<file path="config.mk">
export PLATFORM = ihp-sg13g2
export DESIGN_NAME = clk_div_ctrl
export DESIGN_NICKNAME = d
export VERILOG_FILES = /design/src/rtl/clk_div_pkg.sv /design/src/rtl/div_period_cnt.sv /design/src/rtl/clk_div_ctrl.sv
export SDC_FILE = /design/constraint.sdc
export NUM_CORES = 1
export LEC_CHECK = 0
export BUFFER_PORTS_ARGS = -buffer_cell sg13g2_buf_2
export CAP_MARGIN = 15
export CELL_PAD_IN_SITES_DETAIL_PLACEMENT = 1
export CELL_PAD_IN_SITES_GLOBAL_PLACEMENT = 1
export CORE_ASPECT_RATIO = 0.8
export CORE_MARGIN = 30
export CORE_UTILIZATION = 51
export CTS_BUF_LIST = sg13g2_buf_4
export DETAILED_ROUTE_END_ITERATION = 6
export PLACE_DENSITY_LB_ADDON = 0.1
export SLEW_MARGIN = 0
export SYNTH_ARGS = -nofsm -noshare
export SYNTH_HDL_FRONTEND = slang
export SYNTH_SLANG_ARGS = --single-unit
</file>
<file path="constraint.sdc">
create_clock -name clk -period 6.02 [get_ports clk]
set_clock_uncertainty 0.1 [all_clocks]
set_input_delay 1.204 -clock clk [delete_from_list [all_inputs] [get_ports clk]]
set_output_delay 1.204 -clock clk [all_outputs]
set_load 0.02 [all_outputs]
</file>
<file path="src/rtl/clk_div_pkg.sv">
// Shared definitions for the divided-clock controller: state encoding,
// default field width and the config validation rule.
package clk_div_pkg;

  localparam int unsigned CW_DEF = 8;

  typedef enum logic [1:0] {
    ST_IDLE = 2'd0,
    ST_RUN  = 2'd1,
    ST_PEND = 2'd2
  } state_t;

  // A config is usable when the ratio is at least 2 and both phases are non-empty.
  function automatic logic cfg_ok(input logic [31:0] div, input logic [31:0] high);
    return (div >= 32'd2) && (high >= 32'd1) && (high < div);
  endfunction

endpackage

</file>
<file path="src/rtl/div_period_cnt.sv">
// Period counter for the divided clock: wrap detection plus the registered
// out / period_start compare, evaluated on next-cycle values.
module div_period_cnt
  import clk_div_pkg::*;
#(
  parameter int unsigned CW = CW_DEF
) (
  input  logic          clk,
  input  logic          reset,
  input  logic          run,
  input  logic          run_nxt,
  input  logic [CW-1:0] div,
  input  logic [CW-1:0] high_nxt,
  output logic          last_cycle_c,
  output logic          out,
  output logic          period_start
);

  logic [CW-1:0] cnt;
  logic [CW-1:0] cnt_nxt;

  assign last_cycle_c = run && (cnt == (div - CW'(1)));

  // Restart from 0 on leaving IDLE, on every wrap, and whenever stopped.
  always_comb begin
    cnt_nxt = '0;
    if (run && run_nxt && !last_cycle_c) begin
      cnt_nxt = cnt + CW'(1);
    end
  end

  always_ff @(posedge clk or negedge reset) begin
    if (!reset) begin
      cnt          <= '0;
      out          <= 1'b0;
      period_start <= 1'b0;
    end else begin
      cnt          <= cnt_nxt;
      out          <= run_nxt && (cnt_nxt < high_nxt);
      period_start <= run_nxt && (cnt_nxt == '0);
    end
  end

endmodule

</file>
<file path="src/rtl/clk_div_ctrl.sv">
// Run-time controller for the divided-clock generator: start/stop sequencing
// and glitch-free ratio/duty changes applied only at period boundaries.
module clk_div_ctrl
  import clk_div_pkg::*;
#(
  parameter int unsigned CW       = CW_DEF,
  parameter int unsigned DEF_DIV  = 4,
  parameter int unsigned DEF_HIGH = 1
) (
  input  logic          clk,
  input  logic          reset,
  input  logic          enable,
  input  logic          cfg_valid,
  output logic          cfg_ready,
  input  logic [CW-1:0] cfg_div,
  input  logic [CW-1:0] cfg_high,
  output logic          cfg_err,
  output logic          out,
  output logic          period_start,
  output logic          busy,
  output logic [CW-1:0] active_div
);

  state_t        state, state_nxt;
  logic [CW-1:0] active_high, pend_div, pend_high;
  logic [CW-1:0] div_nxt, high_nxt, pdiv_nxt, phigh_nxt;
  logic          last_cycle_c;
  logic          xfer_c, acc_c;

  assign xfer_c = cfg_valid && cfg_ready;
  assign acc_c  = xfer_c && cfg_ok(32'(cfg_div), 32'(cfg_high));

  always_ff @(posedge clk or negedge reset) begin
    if (!reset) state <= ST_IDLE;
    else        state <= state_nxt;
  end

  // Stops and config switches only ever happen on the last cycle of a period.
  always_comb begin
    state_nxt = state;
    unique case (state)
      ST_IDLE: if (enable) state_nxt = ST_RUN;
      ST_RUN: begin
        if (last_cycle_c && !enable) state_nxt = ST_IDLE;
        else if (acc_c)              state_nxt = ST_PEND;
      end
      ST_PEND: if (last_cycle_c) state_nxt = enable ? ST_RUN : ST_IDLE;
      default: state_nxt = ST_IDLE;
    endcase
  end

  always_comb begin
    div_nxt   = active_div;
    high_nxt  = active_high;
    pdiv_nxt  = pend_div;
    phigh_nxt = pend_high;
    unique case (state)
      ST_IDLE: if (acc_c) begin
        div_nxt  = cfg_div;
        high_nxt = cfg_high;
      end
      ST_RUN: if (acc_c) begin
        // Accepted while stopping: no further period exists, so apply directly.
        if (state_nxt == ST_IDLE) begin
          div_nxt  = cfg_div;
          high_nxt = cfg_high;
        end else begin
          pdiv_nxt  = cfg_div;
          phigh_nxt = cfg_high;
        end
      end
      ST_PEND: if (last_cycle_c) begin
        div_nxt  = pend_div;
        high_nxt = pend_high;
      end
      default: ;
    endcase
  end

  always_ff @(posedge clk or negedge reset) begin
    if (!reset) begin
      active_div  <= CW'(DEF_DIV);
      active_high <= CW'(DEF_HIGH);
      pend_div    <= CW'(DEF_DIV);
      pend_high   <= CW'(DEF_HIGH);
      cfg_err     <= 1'b0;
      cfg_ready   <= 1'b1;
      busy        <= 1'b0;
    end else begin
      active_div  <= div_nxt;
      active_high <= high_nxt;
      pend_div    <= pdiv_nxt;
      pend_high   <= phigh_nxt;
      cfg_err     <= xfer_c && !acc_c;
      cfg_ready   <= (state_nxt != ST_PEND);
      busy        <= (state_nxt != ST_IDLE);
    end
  end

  div_period_cnt #(.CW(CW)) u_cnt (
    .clk          (clk),
    .reset        (reset),
    .run          (state != ST_IDLE),
    .run_nxt      (state_nxt != ST_IDLE),
    .div          (active_div),
    .high_nxt     (high_nxt),
    .last_cycle_c (last_cycle_c),
    .out          (out),
    .period_start (period_start)
  );

endmodule

</file>
==> impl_metrics.json, run 1 <==
{
  "status": "finished clean",
  "core_area_mm2": 0.00890,
  "dieHeight_um": 146,
  "postCtsSetupBuffers": 0,
  "synthToLayoutAreaGrowth_pct": 9.63,
  "worstHoldPathType": "reg2reg",
  "grt_pass1_wl_um": 16000,
  "total_power_mw": 1.12,
  "setup_viol": 0,
  "critPathKind": "in2reg",
  "ys_types": 28,
  "hpwl_um": 8200,
  "fmax_mhz": 288,
  "io-pin-count": 33,
  "initial_core_util_pct": 52.9,
  "synth_top_area_share_pct": 48.9,
  "rr_worst_depth": 11,
  "numCtsBuffers": 9,
  "syn_inst": 294,
  "viasPerCell": 6.68,
  "drc": 0,
  "fill_cells": 583,
  "yosysWarningCount": 1,
  "synth_ff_type": "dfrbpq_1",
  "htreeDepth": 3,
  "tightest_slew_ps": 516,
  "grt.overflow.total": 0,
  "slew_viol_final": 0,
  "dpl_cell_area_mm2": 0.00503,
  "numPortBuffers": 32,
  "end_kind": "flip-flop",
  "drive_gt1_share_pct": 12.6,
  "place.gp.congestion": 0.487,
  "routed_wl_um": 10300,
  "finalCritPeriodShare_pct": 57.7,
  "clk_latency_ps": 240,
  "cap_violations": 0,
  "cts_tree": "done",
  "place_ws_ps": 2350,
  "cts_hold_buf": 0,
  "antenna_found_initial": 0,
  "final_area_mm2": 0.00516,
  "post_cts_resize_count": 0,
  "dr.first_iter.drc_count": 144,
  "synth_commonest_cells": "dfrbpq_1, o21ai_1, nand2_1",
  "syn_area_per_cell_um2": 16.0,
  "finalHoldViolCount": 0,
  "period_needed_ps": 3470,
  "drtPass1Iterations": 4,
  "grt_pass1_vias": 2431,
  "vias": 2279,
  "fin_ws_ps": 2550,
  "synth_nets": 314,
  "cts_root_buf": "buf_4",
  "grt_max_degree": 9,
  "ir_drop_mv": 3.50,
  "path_clk_slew_ps": 50,
  "die_x_um": 167,
  "die-area_mm2": 0.0244,
  "syn_area_mm2": 0.00471,
  "synth_largest_area_cell": "dfrbpq_1",
  "finalNetCount": 362,
  "power_leakage_nw": 228,
  "rsz0062_at_grt": "no",
  "power_density_mw_per_mm2": 217,
  "rows": 22,
  "drv_fanout": 0,
  "required_ps": 6040,
  "yosys.cell_count.top_type": "dfrbpq_1",
  "tns_ps": 0,
  "relSlewSlack_pct": 79.4,
  "min_path_cells": 2,
  "ys_seq_elements": 47,
  "clk_path_buf_depth": 2,
  "taps": 0,
  "ys_seq_area_share_pct": 48.9,
  "grtUsageTotal_pct": 5.75,
  "routedWlPerCell_um": 30.2,
  "cp-start-kind": "primary input",
  "cp.arrival_ps": 3490,
  "synth.area.top_cells": "dfrbpq_1, o21ai_1, mux2_1",
  "cp_max_fo": 8,
  "cts.sinks": 47,
  "final_antenna_net_count": 0,
  "fin_hold_ws_ps": 194,
  "diodes": 0
}
## layout by cell type (no fill, tap or decap), drive strengths merged, types with 5 or more instances in the layout
master	count
nor2b	8
mux2	14
nor4	7
o21ai	31
inv	24
and3	6
xor2	5
a22oi	5
nand4	8
nor2	16
nand3b	5
dfrbpq	47
a221oi	10
nand2	29
and2	11
nand3	7
a21oi	16
nand2b	10
nor3	12
buf	55
a21o	6
## report_power, final
| part | switching (mW) | internal, mW |
|---|---|---|
| clock network | 0.0704 | 0.0555 |
| logic | 0.197 | 0.142 |
| registers | 0.0609 | 0.595 |
## registers in the layout (all words and copies together) (netlist names)
signal and flops:
cfg_err 1, active_div 8, state 2, busy 1
pend_div 8, pend_high 8, active_high 8, u_cnt.period_start 1
cfg_ready 1, u_cnt.out 1, u_cnt.cnt 8
## worst paths after layout
| kind | slack [ps] | startpoint | endpoint |
|---|---|---|---|
| min in group asynchronous | 1120 | reset | active_div[6] |
| worst max register to register | 3420 | active_div[1] | u_cnt.out |
| worst min-delay path | 190 | pend_div[2] | pend_div[2] |
| worst min register to register | 190 | pend_div[2] | pend_div[2] |
| worst max-delay path | 2550 | cfg_div[3] | u_cnt.out |
| max in group asynchronous | 4010 | reset | active_div[2] |
## through the flow
stage                     cells  utilization, %
after floorplan             294               -
after CTS                   341            58.0
final                       341            58.0
after global routing        341            58.0
after detailed placement    331            56.5
after global placement      331            56.5
## area by class of cell
| cell class | count | area, um2 | area share, % |
|---|---|---|---|
| clock buffers | 9 | 131 | 2.53 |
| clock inverters | 1 | 5.44 | 0.105 |
| multi-input cells | 215 | 2210 | 42.8 |
| inverters | 23 | 125 | 2.42 |
| repair buffers | 46 | 392 | 7.59 |
| flip-flops and latches | 47 | 2300 | 44.6 |
## metal layers
| layer | wire length (um) | global-route usage, % | vias to the layer above |
|---|---|---|---|
| Metal5 | 0 | 0 | - |
| Metal4 | 245 | 0.0725 | 0 |
| Metal3 | 4620 | 9.14 | 36 |
| Metal2 | 5420 | 14.4 | 1077 |
| Metal1 | - | - | 1166 |
## logic make-up after synthesis
kind of cell / synth area share [%]
flip-flops: 48.9
AND/OR/NAND/NOR: 23.8
buffers and inverters: 4.24
XOR/XNOR: 2.77
AO/OA/AOI/OAI: 14.9
multiplexers: 5.39
## critical path, cell delays in order
cell and delay [ps]:
buf_2 70, inv_1 50, a221oi_1 170, o21ai_1 90, a221oi_1 460, nand4_1 350
and3_1 240, buf_1 170, a221oi_1 270, o21ai_1 140, nor4_1 180, nor3_1 80
No activity file was read; power rests on OpenSTA's default activity.
==> run 2, diff against run 1 <==
- CORE_UTILIZATION: 51 -> 43
- clock period: 6.02 -> 2.91 ns (I/O delays scaled with it)
==> run 2 against run 1 <==
Sequential power increased by 110%. Core utilization down 9.1 points. Hold slack got worse by 9.7 ps. Clock-buffer cell count unchanged. Clock power rose by 110%. Design area is 0.14% higher. Critical endpoint unchanged.
==> impl_metrics.json, run 2 (same netlist as run 1, synthesis figures left out) <==
{
  "fin_hold_ws_ps": 184,
  "grt_max_degree": 9,
  "cts.sinks": 47,
  "grt_pass1_vias": 2493,
  "synthToLayoutAreaGrowth_pct": 9.78,
  "tightest_slew_ps": 436,
  "power_density_mw_per_mm2": 451,
  "ir_drop_mv": 3.75,
  "drv_fanout": 0,
  "crit_buf_inv": 0,
  "power_leakage_nw": 330,
  "viasPerCell": 6.67,
  "setup_viol": 0,
  "clk_latency_ps": 240,
  "cap_violations": 0,
  "final_util_pct": 48.9,
  "final_antenna_net_count": 0,
  "slowest_stage": "a221oi_1",
  "drive_gt1_share_pct": 12.6,
  "grtUsageTotal_pct": 5.47,
  "slew_viol_final": 0,
  "cp.arrival_ps": 2550,
  "finalCritPeriodShare_pct": 86.9,
  "cp_cell_sequence": "nor2_2 -> a21o_1 -> nand4_1 -> a221oi_1 -> nand3_1 -> and3_1 -> a221oi_1 -> o21ai_1 -> nor4_1 -> nor3_1",
  "htreeDepth": 3,
  "finalHoldViolCount": 0,
  "critPathLaunch": "active_div[1]",
  "dieHeight_um": 154,
  "cts_tree": "done",
  "worstHoldStart": "cfg_ready",
  "path_clk_slew_ps": 50,
  "critPathKind": "reg2reg",
  "place.gp.congestion": 0.484,
  "dr.first_iter.drc_count": 117,
  "crit_top_cell": "a221oi_1",
  "diodes": 0,
  "post_cts_resize_count": 0,
  "cp-start-kind": "flip-flop",
  "period_needed_ps": 2530,
  "relSlewSlack_pct": 82.6,
  "drc": 0,
  "required_ps": 2930,
  "wl_metal2_um": 5820,
  "final_area_mm2": 0.00517,
  "antenna_found_initial": 0,
  "dpl_cell_area_mm2": 0.00503,
  "finalNetCount": 363,
  "die_x_um": 177,
  "stdcell_count": 342,
  "io-pin-count": 33,
  "routedWlPerCell_um": 31.8,
  "core_area_mm2": 0.0106,
  "clk_path_buf_depth": 2,
  "r2r-start": "active_div[1]",
  "wl_metal4_um": 74,
  "tns_ps": 0,
  "cp_max_fo": 8,
  "cts_hold_buf": 0,
  "grt_pass1_wl_um": 16800,
  "fin_ws_ps": 383,
  "worstHoldPathType": "reg2reg",
  "routed_wl_um": 10900,
  "place_ws_ps": 320,
  "final_common_cell": "dfrbpq_1",
  "path_delay_family": "simple AND/OR/NAND/NOR gates",
  "post-place-cells": 332,
  "numCtsBuffers": 9,
  "rows": 24,
  "status": "finished clean",
  "fmax_mhz": 396,
  "postCtsSetupBuffers": 0,
  "taps": 0,
  "cts_root_buf": "buf_4",
  "rsz0062_at_grt": "no",
  "drtPass1Iterations": 4,
  "end_kind": "flip-flop",
  "vias": 2280,
  "fill_cells": 733,
  "final_cell_mix": "dfrbpq_1, buf_2, o21ai_1, nand2_1, inv_1",
  "numPortBuffers": 32,
  "die-area_mm2": 0.0272,
  "grt.overflow.total": 0,
  "critPathMaxStageDelay_ps": 370,
  "initial_core_util_pct": 44.5,
  "hpwl_um": 8750,
  "total_power_mw": 2.33,
  "dr_wl_metal3_um": 4970
}
## run 2: cell count changes in the layout (fill, tap and decap cells not counted), sizes merged
cell  before  now
buf       55   56
## run 2: routing by layer
metal   vias up  global-route usage (%)  share of wire, %
Metal4        0                       0              0.68
Metal5        -                       0                 0
Metal1     1173                       -                 -
Metal2     1090                    13.2                54
Metal3       17                    9.13                46
## run 2: final timing paths
path	slack, ps	to	depth (start not counted)
setup / recovery	380	u_cnt.out	10
hold / removal	180	cfg_err	1
setup reg to reg	380	u_cnt.out	10
hold reg to reg	180	cfg_err	1
max in group asynchronous	1660	pend_div[0]	3
min in group asynchronous	470	u_cnt.cnt[1]	1
## run 2: power breakdown
| group | internal (mW) | switching (mW) |
|---|---|---|
| clock network | 0.115 | 0.145 |
| logic | 0.295 | 0.416 |
| registers | 1.23 | 0.130 |
| total | 1.64 | 0.690 |
## run 2: final cells by class
type	count	area (um2)	area share, %
multi-input cells	215	2210	42.7
repair buffers	47	399	7.72
flip-flops and latches	47	2300	44.5
clock buffers	9	131	2.53
inverters	23	125	2.42
clock inverters	1	5.44	0.105
==> run 3, diff against run 2 <==
- REMOVE_ABC_BUFFERS: not set -> 1
==> run 3 against run 2 <==
Via count shrank 1.1%. Register-to-register slack gained 140 ps. Sequential cell count is the same. Clock power is essentially flat. Die area is the same. Design area grew 0.28%. Combinational power shrank 2%. Global-route usage shrank 0.17 points. Critical path depth grew 1. Critical path type unchanged. Largest power group unchanged. Highest routed layer unchanged.
==> impl_metrics.json, run 3 (same netlist as run 1, synthesis figures left out) <==
{
  "grt_pass1_vias": 2458,
  "grt.overflow.total": 0,
  "io-pin-count": 33,
  "vias": 2256,
  "post_cts_resize_count": 0,
  "grt_max_degree": 9,
  "dieHeight_um": 154,
  "synthToLayoutAreaGrowth_pct": 10.1,
  "cts_tree": "done",
  "dr.first_iter.drc_count": 90,
  "antenna_found_initial": 0,
  "grtUsageTotal_pct": 5.31,
  "place.gp.congestion": 0.495,
  "cts_hold_buf": 0,
  "final_common_cell": "dfrbpq_1",
  "dr_wl_metal3_um": 4980,
  "grt_pass1_wl_um": 16400,
  "finalNetCount": 364,
  "rsz0062_at_grt": "no",
  "tightest_slew_ps": 391,
  "viasPerCell": 6.58,
  "taps": 0,
  "power_leakage_nw": 327,
  "worstHoldPathType": "reg2reg",
  "tns_ps": 0,
  "wl_metal4_um": 96,
  "period_needed_ps": 2390,
  "htreeDepth": 3,
  "rows": 24,
  "cp-start-kind": "flip-flop",
  "cts.sinks": 47,
  "initial_core_util_pct": 44.5,
  "cp_max_fo": 8,
  "ir_drop_mv": 4.00,
  "relSlewSlack_pct": 84.4,
  "drtPass1Iterations": 4,
  "cts_root_buf": "buf_4",
  "wl_metal2_um": 5410,
  "required_ps": 2930,
  "postCtsSetupBuffers": 0,
  "core_area_mm2": 0.0106,
  "die-area_mm2": 0.0272,
  "die_x_um": 177,
  "end_kind": "flip-flop",
  "finalCritPeriodShare_pct": 82.1,
  "final_util_pct": 49.0,
  "status": "finished clean",
  "cp.arrival_ps": 2410,
  "path_clk_slew_ps": 50,
  "drive_gt1_share_pct": 12.8,
  "drv_fanout": 0,
  "power_density_mw_per_mm2": 446,
  "routedWlPerCell_um": 30.6,
  "routed_wl_um": 10500,
  "numPortBuffers": 32,
  "setup_viol": 0,
  "slew_viol_final": 0,
  "final_cell_mix": "dfrbpq_1, buf_2, o21ai_1, nand2_1, inv_1",
  "clk_latency_ps": 240,
  "numCtsBuffers": 9,
  "final_antenna_net_count": 0,
  "drc": 0,
  "critPathKind": "reg2reg",
  "finalHoldViolCount": 0,
  "cap_violations": 0,
  "fmax_mhz": 418,
  "hpwl_um": 8360,
  "diodes": 0,
  "clk_path_buf_depth": 2
}
-- run 3: changes by cell type in the layout (fill, tap and decap cells not counted) --
cell	before	now
buf_4	9	10
-- run 3: metal layers --
layer,up-vias,track usage [%],part of all wire (%)
Metal1,1173,-,-
Metal2,1062,12.5,52
Metal3,21,9.08,47
Metal4,0,0,0.92
Metal5,-,0,0
-- run 3: cell type report --
| type | count | area, um2 |
|---|---|---|
| clock inverters | 1 | 5.44 |
| fillers | 742 | 5400 |
| multi-input cells | 215 | 2210 |
| clock buffers | 9 | 131 |
| flip-flops and latches | 47 | 2300 |
| repair buffers | 48 | 414 |
| inverters | 23 | 125 |
-- run 3: where the power goes --
part / switching, mW / total, mW / internal (mW)
Combinational: 0.399 / 0.696 / 0.297
Sequential: 0.127 / 1.36 / 1.23
Clock: 0.145 / 0.260 / 0.115
-- run 3: metrics by stage --
stage	setup slack, ps	total power [mW]	cell area (um2)	cells	hold WS, ps
final	519	2.31	5190	343	158
after detailed placement	263	2.07	5050	333	148
after global routing	328	2.45	5190	343	168
after CTS	524	2.33	5190	343	160
after global placement	430	2.06	5050	333	146
after floorplan	464	1.81	4640	285	135
-- run 3: path summary, 6_finish.rpt --
kind,from,to,slack (ps),depth (start not counted)
min in group asynchronous,reset,active_div[5],650,2
max reg2reg,active_div[1],u_cnt.out,520,11
max,active_div[1],u_cnt.out,520,11
min reg2reg,cfg_ready,cfg_err,160,1
min,cfg_ready,cfg_err,160,1
max in group asynchronous,reset,pend_high[1],1500,4
-- run 3: worst max-delay path, cell delays in order (launching register included) --
cell and delay, ps:
dfrbpq_1 250, nor2_2 150, a21o_1 140, nand4_1 140, a221oi_1 330, nand3_1 290, nand3_1 260, a21o_1 190
a21o_1 120, o21ai_1 70, nor4_1 170, nor3_1 70
